`config.mk`:
```
export PLATFORM = ihp-sg13g2
export DESIGN_NAME = imem_loader
export DESIGN_NICKNAME = d
export VERILOG_FILES = /design/src/rtl/imem_loader.sv
export SDC_FILE = /design/constraint.sdc
export NUM_CORES = 1
export LEC_CHECK = 0
export BUFFER_PORTS_ARGS = -buffer_cell sg13g2_buf_2
export CORE_ASPECT_RATIO = 0.7
export CORE_MARGIN = 35
export CORE_UTILIZATION = 59
export DETAILED_ROUTE_END_ITERATION = 7
export PLACE_DENSITY = 0.83
export SYNTH_ARGS = -nofsm -noshare
export SYNTH_HDL_FRONTEND = slang
export SYNTH_SLANG_ARGS = --single-unit
```
`constraint.sdc`:
```
create_clock -name clk -period 4.05 [get_ports clk]
set_input_delay 0.2025 -clock clk [delete_from_list [all_inputs] [get_ports clk]]
set_output_delay 0.2025 -clock clk [all_outputs]
set_load 0.02 [all_outputs]
```
`src/rtl/imem_loader.sv`:
```
// imem_loader: parses a framed byte stream (16-bit LE word count, LE program
//   words, optional XOR checksum byte) and writes 32-bit words to the imem.
// Latency: one word write (mem_we) is registered on the edge that accepts its
//   4th byte. Backpressure: in_ready is low outside the header/data/checksum
//   states; an idle stream (in_valid=0) stalls the FSM indefinitely.
// Ports: clk, reset (async, active-low); start pulse; in_valid/in_ready/in_data
//   byte stream; mem_we/mem_addr/mem_wdata write port; busy, done, error
//   (sticky until next start), words_written.
// Optional: define IMEM_LOADER_CHECKSUM_EN to require a trailing XOR byte.
module imem_loader #(
  parameter int BASE_ADDR = 4,
  parameter int MEM_DEPTH = 64,
  parameter int ADDR_STEP = 4
) (
  input  logic        clk,
  input  logic        reset,
  input  logic        start,
  input  logic        in_valid,
  input  logic [7:0]  in_data,
  output logic        in_ready,
  output logic        mem_we,
  output logic [31:0] mem_addr,
  output logic [31:0] mem_wdata,
  output logic        busy,
  output logic        done,
  output logic        error,
  output logic [15:0] words_written
);

  localparam logic [2:0] S_IDLE   = 3'd0;
  localparam logic [2:0] S_HDR_LO = 3'd1;
  localparam logic [2:0] S_HDR_HI = 3'd2;
  localparam logic [2:0] S_DATA   = 3'd3;
  localparam logic [2:0] S_DONE   = 3'd5;
  localparam logic [2:0] S_ERR    = 3'd6;
`ifdef IMEM_LOADER_CHECKSUM_EN
  localparam logic [2:0] S_CHK    = 3'd4;
  localparam logic [2:0] S_FIN    = S_CHK;   // state entered once the payload ends
`else
  localparam logic [2:0] S_FIN    = S_DONE;
`endif

  logic [2:0]  state_q, state_d;
  logic [15:0] cnt_q, cnt_d;
  logic [1:0]  lane_q, lane_d;
  logic [23:0] part_q, part_d;      // lanes 0..2 of the word being assembled
  logic [31:0] addr_q, addr_d;      // address of the next word to write
  logic [31:0] wr_addr_q, wr_addr_d;
  logic [31:0] wr_data_q, wr_data_d;
  logic        we_q, we_d;
  logic        active_q, active_d;  // drives both in_ready and busy
  logic        done_q, done_d;
  logic        err_q, err_d;
  logic [15:0] nwr_q, nwr_d;
`ifdef IMEM_LOADER_CHECKSUM_EN
  logic [7:0]  csum_q, csum_d;
`endif

  logic        take;
  logic [15:0] hdr_cnt;
  logic [31:0] last_addr;

  assign take      = in_valid & active_q;
  assign hdr_cnt   = {in_data, cnt_q[7:0]};
  // Address of the final word for the count in the header; only meaningful
  // for hdr_cnt != 0, which is checked first.
  assign last_addr = 32'(BASE_ADDR) + (32'(hdr_cnt) - 32'd1) * 32'(ADDR_STEP);

  always_comb begin
    state_d   = state_q;
    cnt_d     = cnt_q;
    lane_d    = lane_q;
    part_d    = part_q;
    addr_d    = addr_q;
    wr_addr_d = wr_addr_q;
    wr_data_d = wr_data_q;
    we_d      = 1'b0;
    nwr_d     = nwr_q;
`ifdef IMEM_LOADER_CHECKSUM_EN
    csum_d    = csum_q;
`endif
    case (state_q)
      S_IDLE, S_DONE, S_ERR: begin
        if (start) begin
          state_d = S_HDR_LO;
          nwr_d   = '0;
          addr_d  = 32'(BASE_ADDR);
`ifdef IMEM_LOADER_CHECKSUM_EN
          csum_d  = '0;
`endif
        end
      end
      S_HDR_LO: begin
        if (take) begin
          cnt_d[7:0] = in_data;
          state_d    = S_HDR_HI;
        end
      end
      S_HDR_HI: begin
        if (take) begin
          cnt_d = hdr_cnt;
          if (hdr_cnt == 16'd0) begin
            state_d = S_FIN;
          end else if (last_addr > 32'(MEM_DEPTH - 1)) begin
            state_d = S_ERR;
          end else begin
            state_d = S_DATA;
            lane_d  = 2'd0;
          end
        end
      end
      S_DATA: begin
        if (take) begin
          lane_d = lane_q + 2'd1;
          case (lane_q)
            2'd0: part_d[7:0]   = in_data;
            2'd1: part_d[15:8]  = in_data;
            2'd2: part_d[23:16] = in_data;
            default: begin
              we_d      = 1'b1;
              wr_data_d = {in_data, part_q};
              wr_addr_d = addr_q;
              addr_d    = addr_q + 32'(ADDR_STEP);
              nwr_d     = nwr_q + 16'd1;
              if (nwr_q + 16'd1 == cnt_q) state_d = S_FIN;
            end
          endcase
        end
      end
`ifdef IMEM_LOADER_CHECKSUM_EN
      S_CHK: begin
        if (take) state_d = (in_data == csum_q) ? S_DONE : S_ERR;
      end
`endif
      default: state_d = S_IDLE;
    endcase
`ifdef IMEM_LOADER_CHECKSUM_EN
    // Header and data bytes feed the checksum; the checksum byte itself does not.
    if (take && (state_q == S_HDR_LO || state_q == S_HDR_HI || state_q == S_DATA))
      csum_d = csum_q ^ in_data;
`endif
    active_d = (state_d == S_HDR_LO) || (state_d == S_HDR_HI) || (state_d == S_DATA)
`ifdef IMEM_LOADER_CHECKSUM_EN
               || (state_d == S_CHK)
`endif
               ;
    // Sticky flags simply track the terminal state; a start leaves it.
    done_d = (state_d == S_DONE);
    err_d  = (state_d == S_ERR);
  end

  always_ff @(posedge clk or negedge reset) begin
    if (!reset) begin
      state_q   <= S_IDLE;
      cnt_q     <= '0;
      lane_q    <= '0;
      part_q    <= '0;
      addr_q    <= '0;
      wr_addr_q <= '0;
      wr_data_q <= '0;
      we_q      <= 1'b0;
      active_q  <= 1'b0;
      done_q    <= 1'b0;
      err_q     <= 1'b0;
      nwr_q     <= '0;
`ifdef IMEM_LOADER_CHECKSUM_EN
      csum_q    <= '0;
`endif
    end else begin
      state_q   <= state_d;
      cnt_q     <= cnt_d;
      lane_q    <= lane_d;
      part_q    <= part_d;
      addr_q    <= addr_d;
      wr_addr_q <= wr_addr_d;
      wr_data_q <= wr_data_d;
      we_q      <= we_d;
      active_q  <= active_d;
      done_q    <= done_d;
      err_q     <= err_d;
      nwr_q     <= nwr_d;
`ifdef IMEM_LOADER_CHECKSUM_EN
      csum_q    <= csum_d;
`endif
    end
  end

  assign in_ready      = active_q;
  assign busy          = active_q;
  assign mem_we        = we_q;
  assign mem_addr      = wr_addr_q;
  assign mem_wdata     = wr_data_q;
  assign done          = done_q;
  assign error         = err_q;
  assign words_written = nwr_q;

endmodule

```
Word level (Yosys, flattened, before mapping)
Cells that the tools add are included.
{"block": "word_totals", "ff_bits": 161, "input_bits": 12, "out_inout_bits": 85, "word_cells": 87}
{"block": "op_classes", "n_addsub": 5, "n_lt_le_gt_ge": 1, "n_eq_ne": 19, "muxes": 27, "bitwise": 3, "n_reduce_logical": 17}
{"op": "$mux W32", "n": 3}
{"op": "$pmux W32 S2", "n": 1}
{"op": "$mux W16", "n": 3}
{"op": "$add A32 B3 Y32 const B", "n": 1}
{"op": "$gt A32 B6 Y1 const B", "n": 1}
{"op": "$pmux W16 S2", "n": 1}
{"op": "$mux W3", "n": 8}
{"op": "$add A4 B19 Y20 const A", "n": 1}
{"op": "$sub A16 B1 Y17 const B", "n": 1}
{"op": "$add A16 B1 Y16 const B", "n": 1}
{"op": "$eq A16 B16 Y1", "n": 1}
{"op": "$logic_not A16 Y1", "n": 1}
{"op": "$pmux W8 S2", "n": 1}
{"op": "$reduce_and A3 Y1", "n": 5}
{"op": "$eq A3 B2 Y1 const B", "n": 4}
{"op": "$eq A3 B3 Y1 const B", "n": 4}
{"op": "$ne A2 B2 Y1 const B", "n": 6}
{"op": "$pmux W3 S4", "n": 1}
{"op": "$mux W2", "n": 4}
{"op": "$mux W8", "n": 1}
{"op": "$eq A3 B1 Y1 const B", "n": 2}
{"op": "$reduce_or A3 Y1", "n": 2}
{"op": "$reduce_and A5 Y1", "n": 1}
{"op": "$pmux W2 S2", "n": 1}
{"op": "other kinds (12)", "n": 17}

Logic depth before layout (Yosys ltp)
Gate-level depths: netlist of run 1.
{"block": "logic_depth", "ltp_word": 10, "depth_mapped": 10}

Worst setup path before layout of run 1
No wires, ideal clock.
{"block": "synth_path", "kind": "flip-flop to flip-flop", "startpoint": "register nwr_q[0] (netlist: words_written[0])", "endpoint": "register done_q (netlist: done)", "setup_ps": 140, "arrival_ps": 1522, "t_required_ps": 3910, "setup_slack_ps": 2388, "stages_incl_launch_ff": 10, "n_path_buf": 2, "synth_period_minus_slack_ps": 1662, "path_cell_list": "dfrbpq_1 buf_16 nand3_1 buf_1 nor3_1 and4_1 xnor2_1 or4_1 or4_1 a221oi_1"}
{"block": "synth_via", "elab_chain_len": 7}
{"element": "start: declaration", "line": "54", "rtl": "logic [15:0] nwr_q, nwr_d;"}
{"element": "start signal: assignment", "line": "181", "rtl": "nwr_q <= nwr_d;"}
{"element": "$add A16 B1 Y16", "line": "125", "rtl": "if (nwr_q + 16'd1 == cnt_q) state_d = S_FIN;"}
{"element": "$eq A16 B16 Y1", "line": "125"}
{"element": "$mux W3", "line": "125"}
{"element": "$mux W3", "line": "115", "rtl": "case (lane_q)"}
{"element": "$mux W3", "line": "113", "rtl": "if (take) begin"}
{"element": "$pmux W3 S4", "line": "82", "rtl": "case (state_q)"}
{"element": "$eq A3 B3 Y1", "line": "148", "rtl": "done_d = (state_d == S_DONE);"}
{"element": "net done_d", "line": "52", "rtl": "logic done_q, done_d;"}
{"element": "end signal: assignment", "line": "179", "rtl": "done_q <= done_d;"}
{"element": "end: declaration", "line": "52"}
The timed path passes the listed nets, and every way through them passes these cells.
A chain may end at the register's enable or synchronous reset.

Worst setup path in the final report of run 1
Ends and elaborated chain as after synthesis.

==> results_dict.tcl, run 1 <==
set metrics [dict create \
    multiInputGateArea_sq_mm 0.005176 \
    status "finished with violations" \
    cts_resized 0 \
    avgSynthCellArea_sq_um 20.71 \
    nFillCells 891 \
    cap_violations 0 \
    worst_r2r_path_depth 7 \
    syn_area_sq_mm 0.01361 \
    seqCellArea_sq_mm 0.007691 \
    crit_cells 7 \
    gp_congestion 0.5136 \
    grt_pass1_wl_mm 41.23 \
    rows 32 \
    critPathLaunchType "flip-flop" \
    p_per_area_mw_per_mm2 321.1 \
    hold_class "in2async" \
    drive_gt1_frac 0.1896 \
    cts_hold_buf 0 \
    ir_worst_vdd_uv 4956 \
    ant_nets 0 \
    portBuffers 94 \
    netlist_top_cells_area "dfrbpq_1 57%, mux2_1 14%, o21ai_1 3.6%" \
    end_kind "flip-flop" \
    nets 818 \
    final_common_cell "dfrbpq_1" \
    tapCellCount 0 \
    dr.pass1.iters 5 \
    grt_overflow_total 0 \
    antenna_cells 0 \
    ys_seq_area_frac 0.5653 \
    grt_pass1_vias 5717 \
    finalCritPeriodShare 0.4984 \
    core_sq_mm 0.02195 \
    routedWlPerCell_microns 33.69 \
    slowest_delay_ns 0.46 \
    synth_top_area_frac 0.5653 \
    clkSinkCount 157 \
    start_util 0.6200 \
    path_cells "nand4_1, nor4_2, nand4_1, and4_2, nor4_2, nand3_1, a221oi_1" \
    crit_fanout 7 \
    vias 5485 \
    ys_warn_count 1 \
    setup-violations-final 0 \
    clk_latency_ns 0.37 \
    crit_required_ns 4.28 \
    clk_pin_slew_ns 0.03 \
    die_area_sq_mm 0.04956 \
    ys.flop_type "dfrbpq_1" \
    drt-total-wl_mm 27.19 \
    synth_top_area_cell "dfrbpq_1" \
    synth_cell_types 34 \
    syn_inst 657 \
    drc 0 \
    area_growth_syn_to_layout_pct 15.86 \
    tritoncts "built" \
    root_buffer "buf_8" \
    slowest_stage "nand4_1" \
    ys_seq_elements 157 \
    critical-path-top-delay-family "simple AND/OR/NAND/NOR gates" \
    dieWidth_microns 251.5 \
    cts_setup_buffers 0 \
    drv_fanout 1 \
    num_io_pins 97 \
    path_buf_inv 0 \
    grt_max_degree 17 \
    path_class "reg2reg" \
    max_freq_mhz 495.4 \
    tightestPinTransition_ns 0.5950 \
    rrSetupSlack_ns 2.03 \
    hold_viol 0 \
    cts_buffers 49 \
    dieHeight_microns 197.1 \
    setup_tns_ns 0 \
    grt_usage 0.07235 \
    clockBufferDepth 3 \
    first_iter_violations 307 \
    critical_path_arrival_ns 2.24 \
    grt_antenna_before_repair 0 \
    finalClockSkew_ns 0.004802 \
    power.leakage_nw 518.5 \
    final_area_sq_mm 0.01576 \
    violations "fanout limit" \
    period_minus_slack_ns 2.019 \
    dpl_cell_area_sq_mm 0.01424 \
    drv_slew 0 \
    routed_via_density 6.797 \
    dp_hpwl_mm 20.47 \
    h-tree-depth 5 \
    final_cell_mix "157 x dfrbpq_1, 106 x mux2_1, 94 x buf_2" \
    relSlewSlack 0.7627 \
    rsz0062_at_grt "no" \
]
worst paths after layout:
| kind | from | end |
|---|---|---|
| max in group asynchronous | reset | state_q[1] |
| setup / recovery | words_written[0] | done |
| hold / removal | reset | part_q[8] |
| min in group clk | in_data[2] | cnt_q[10] |
| setup reg to reg | words_written[0] | done |
| hold reg to reg | addr_q[10] | addr_q[10] |
synth_stat cells, types with 9 or more instances:
cell	number
nand2_1	29
buf_8	10
nand3_1	31
o21ai_1	54
nand2b_1	11
mux2_1	106
and2_1	13
buf_1	35
nor2_1	46
or2_1	10
a21oi_1	16
nand4_1	13
nor4_1	9
nor2b_1	11
xor2_1	18
xnor2_1	16
inv_1	12
dfrbpq_1	157
cell families after synthesis:
| group | synth area share |
|---|---|
| XOR/XNOR | 0.03627 |
| AND/OR/NAND/NOR | 0.1436 |
| multiplexers | 0.1414 |
| buffers and inverters | 0.05374 |
| flip-flops | 0.5653 |
| AO/OA/AOI/OAI | 0.05921 |
| other | 0.0005334 |
metal layers:
| metal | up-vias | global-route usage | wire length, microns |
|---|---|---|---|
| Metal1 | 2717 | - | - |
| Metal2 | 2604 | 0.1747 | 14160 |
| Metal3 | 157 | 0.1192 | 12170 |
| Metal4 | 7 | 0.0005159 | 818 |
| Metal5 | - | 0 | 33 |
layout make-up:
class / count / share of cell area
inverter: 12 / 0.004144
clock inverter: 3 / 0.001036
clock buffer: 49 / 0.09542
tie: 2 / 0.0009208
sequential: 157 / 0.4879
timing repair buffer: 155 / 0.08218
multi-input combinational: 429 / 0.3284
through the flow:
stage | util | cells | total power, mW | setup WS, ns | hold WS, ns
6_report | 0.7183 | 807 | 5.062 | 2.031 | 0.07850
3_3_place_gp | 0.6490 | 755 | 3.368 | 2.186 | 0.2783
3_5_place_dp | 0.6490 | 755 | 3.399 | 2.086 | 0.2883
5_1_grt | 0.7183 | 807 | 5.221 | 1.847 | 0.05365
2_1_floorplan | - | 658 | 3.124 | 2.388 | 0.2733
4_1_cts | 0.7183 | 807 | 5.090 | 2.065 | 0.05085
where the power goes:
group / switching [mW] / internal, mW / total, mW
registers: 0.134 / 2.55 / 2.69
logic: 0.361 / 0.326 / 0.686
clock network: 0.516 / 1.17 / 1.69
sequential cells by signal, indices dropped and copies added, names as in the netlist, 2 cells and up:
register / cells
addr_q: 30
cnt_q: 16
lane_q: 2
mem_addr: 30
mem_wdata: 32
part_q: 24
state_q: 3
words_written: 16
Note: power is estimated with default switching activity, not from simulation.
==> inputs of run 2 (changes only) <==
CORE_UTILIZATION = 52   (was 59)
PLACE_DENSITY = 0.78   (was 0.83)
clock period = 1.8 ns   (was 4.05 ns; I/O delays follow)
==> results_dict.tcl, run 2 (synthesis gave the netlist of run 1 again) <==
set metrics [dict create \
    clockBufferDepth 3 \
    violations "fanout limit" \
    dieHeight_microns 205.3 \
    routed_via_density 6.625 \
    crit_required_ns 2.02 \
    h-tree-depth 5 \
    drc 0 \
    clk_pin_slew_ns 0.03 \
    drt-total-wl_mm 28.48 \
    max_freq_mhz 570.2 \
    tapCellCount 0 \
    status "finished with violations" \
    start_util 0.5330 \
    final_cell_mix "155 x dfrbpq_1, 106 x mux2_1, 105 x buf_2" \
    grt.metal4_usage 0.0007097 \
    die_area_sq_mm 0.05407 \
    grt_antenna_before_repair 0 \
    rrSetupSlack_ns 0.05 \
    setup-violations-final 0 \
    routedWlPerCell_microns 33.55 \
    grt_max_degree 17 \
    slowest_delay_ns 0.24 \
    period_minus_slack_ns 1.754 \
    min_from "in_valid" \
    use_metal3 0.1111 \
    rsz0062_at_grt "yes" \
    grt_pass1_wl_mm 42.82 \
    finalCritPeriodShare 0.9744 \
    reg2reg_from "words_written[4]" \
    end_kind "flip-flop" \
    dp_hpwl_mm 21.74 \
    first_iter_violations 356 \
    p_per_area_mw_per_mm2 705.7 \
    grt_overflow_total 0 \
    grt_pass1_vias 5772 \
    cts_buffers 49 \
    relSlewSlack 0.8024 \
    placed_cells 779 \
    top_usage_layer "Metal2" \
    critPathLaunchType "flip-flop" \
    grt_use_metal2 0.1649 \
    finalClockSkew_ns 0.01043 \
    nFillCells 1178 \
    rows 35 \
    dieWidth_microns 263.3 \
    drv_fanout 1 \
    holdPathStages 4 \
    area_growth_syn_to_layout_pct 19.36 \
    cap_violations 0 \
    drive_gt1_frac 0.2049 \
    clk_latency_ns 0.37 \
    portBuffers 94 \
    final_common_cell "dfrbpq_1" \
    finalPower_mw 11.46 \
    gp_congestion 0.4950 \
    crit_path_frequent_cell "or4_1" \
    ir_worst_vdd_uv 7609 \
    power.leakage_nw 710.8 \
    ant_nets 0 \
    clkSinkCount 157 \
    grt_usage 0.06783 \
    hold_class "in2reg" \
    tightestPinTransition_ns 0.4955 \
    drv_slew 0 \
    core_sq_mm 0.02553 \
    path_cells "buf_1, nand3_1, or4_1, mux2_1, buf_1, o21ai_1, or4_1, or4_1, a221oi_1" \
    worst_r2r_path_depth 9 \
    nets 860 \
    dr.pass1.iters 4 \
    dpl_cell_area_sq_mm 0.01446 \
    path_class "reg2reg" \
    rr_endpoint "done" \
    antenna_cells 0 \
    vias 5625 \
    postLayoutCoreUtil 0.6362 \
    crit_fanout 6 \
    tritoncts "built" \
    num_io_pins 97 \
    hold_viol 0 \
    critical_path_arrival_ns 1.97 \
    largest_register_ffs 32 \
    slowest_stage "or4_1" \
    fin_cells 849 \
    root_buffer "buf_8" \
    timing.hold.ws_ns 0.07970 \
    min_to "lane_q[0]" \
    final_area_sq_mm 0.01624 \
]
-- run 2: what timing repair did --
item	CTS	global route
endpoints found under the hold margin	41	0
pin swaps	1	10
gates resized for setup	0	9
hold buffers	9	0
setup buffers	1	8
endpoints found under the setup margin	1	5
-- run 2: worst max-delay path by stage --
stage / start / endpoint / slack [ns] / depth (start not counted)
floorplan: words_written[0] / done / 0.14 / 9
global placement: words_written[0] / done / 0.09 / 8
detailed placement: words_written[0] / done / -0.008 / 8
CTS: words_written[2] / done / 0.04 / 9
global route: words_written[3] / done / -0.06 / 10
finish: words_written[4] / done / 0.05 / 9
-- run 2: layout make-up --
type	instances	area, sq um	area share
tie cells	2	14.52	0.0008938
flip-flops and latches	157	7695	0.4738
inverters	12	65.32	0.004022
clock inverters	3	16.33	0.001005
clock buffers	49	1504	0.09262
repair buffers	197	1762	0.1085
multi-input cells	429	5184	0.3192
-- run 2: per-stage QoR --
| stage | setup WS (ns) | TNS [ns] |
|---|---|---|
| 6_report | 0.04608 | 0 |
| 5_1_grt | -0.05501 | -0.05501 |
| 3_5_place_dp | -0.007655 | -0.007655 |
| 2_1_floorplan | 0.1380 | 0 |
| 4_1_cts | 0.03708 | 0 |
| 3_3_place_gp | 0.09249 | 0 |
-- run 2: critical path, delay by kind of cell, from the launching register on --
family | cells | cell delay [ns]
compound gates | 2 | 0.20
buf+inv | 2 | 0.24
mux | 1 | 0.17
flops | 1 | 0.19
simple gates | 4 | 0.81
-- run 2: metal layers --
layer   up-vias  share of wire  routed length, microns
Metal1     2804              -                       -
Metal2     2667           0.53                   15220
Metal3      152           0.44                   12580
Metal4        2          0.024                     675
Metal5        -        0.00032                       9
-- run 2: power by group --
| group | switching, mW | internal (mW) | total [mW] |
|---|---|---|---|
| logic | 0.834 | 0.780 | 1.61 |
| clock network | 1.17 | 2.64 | 3.80 |
| registers | 0.291 | 5.75 | 6.04 |
| total | 2.29 | 9.17 | 11.5 |
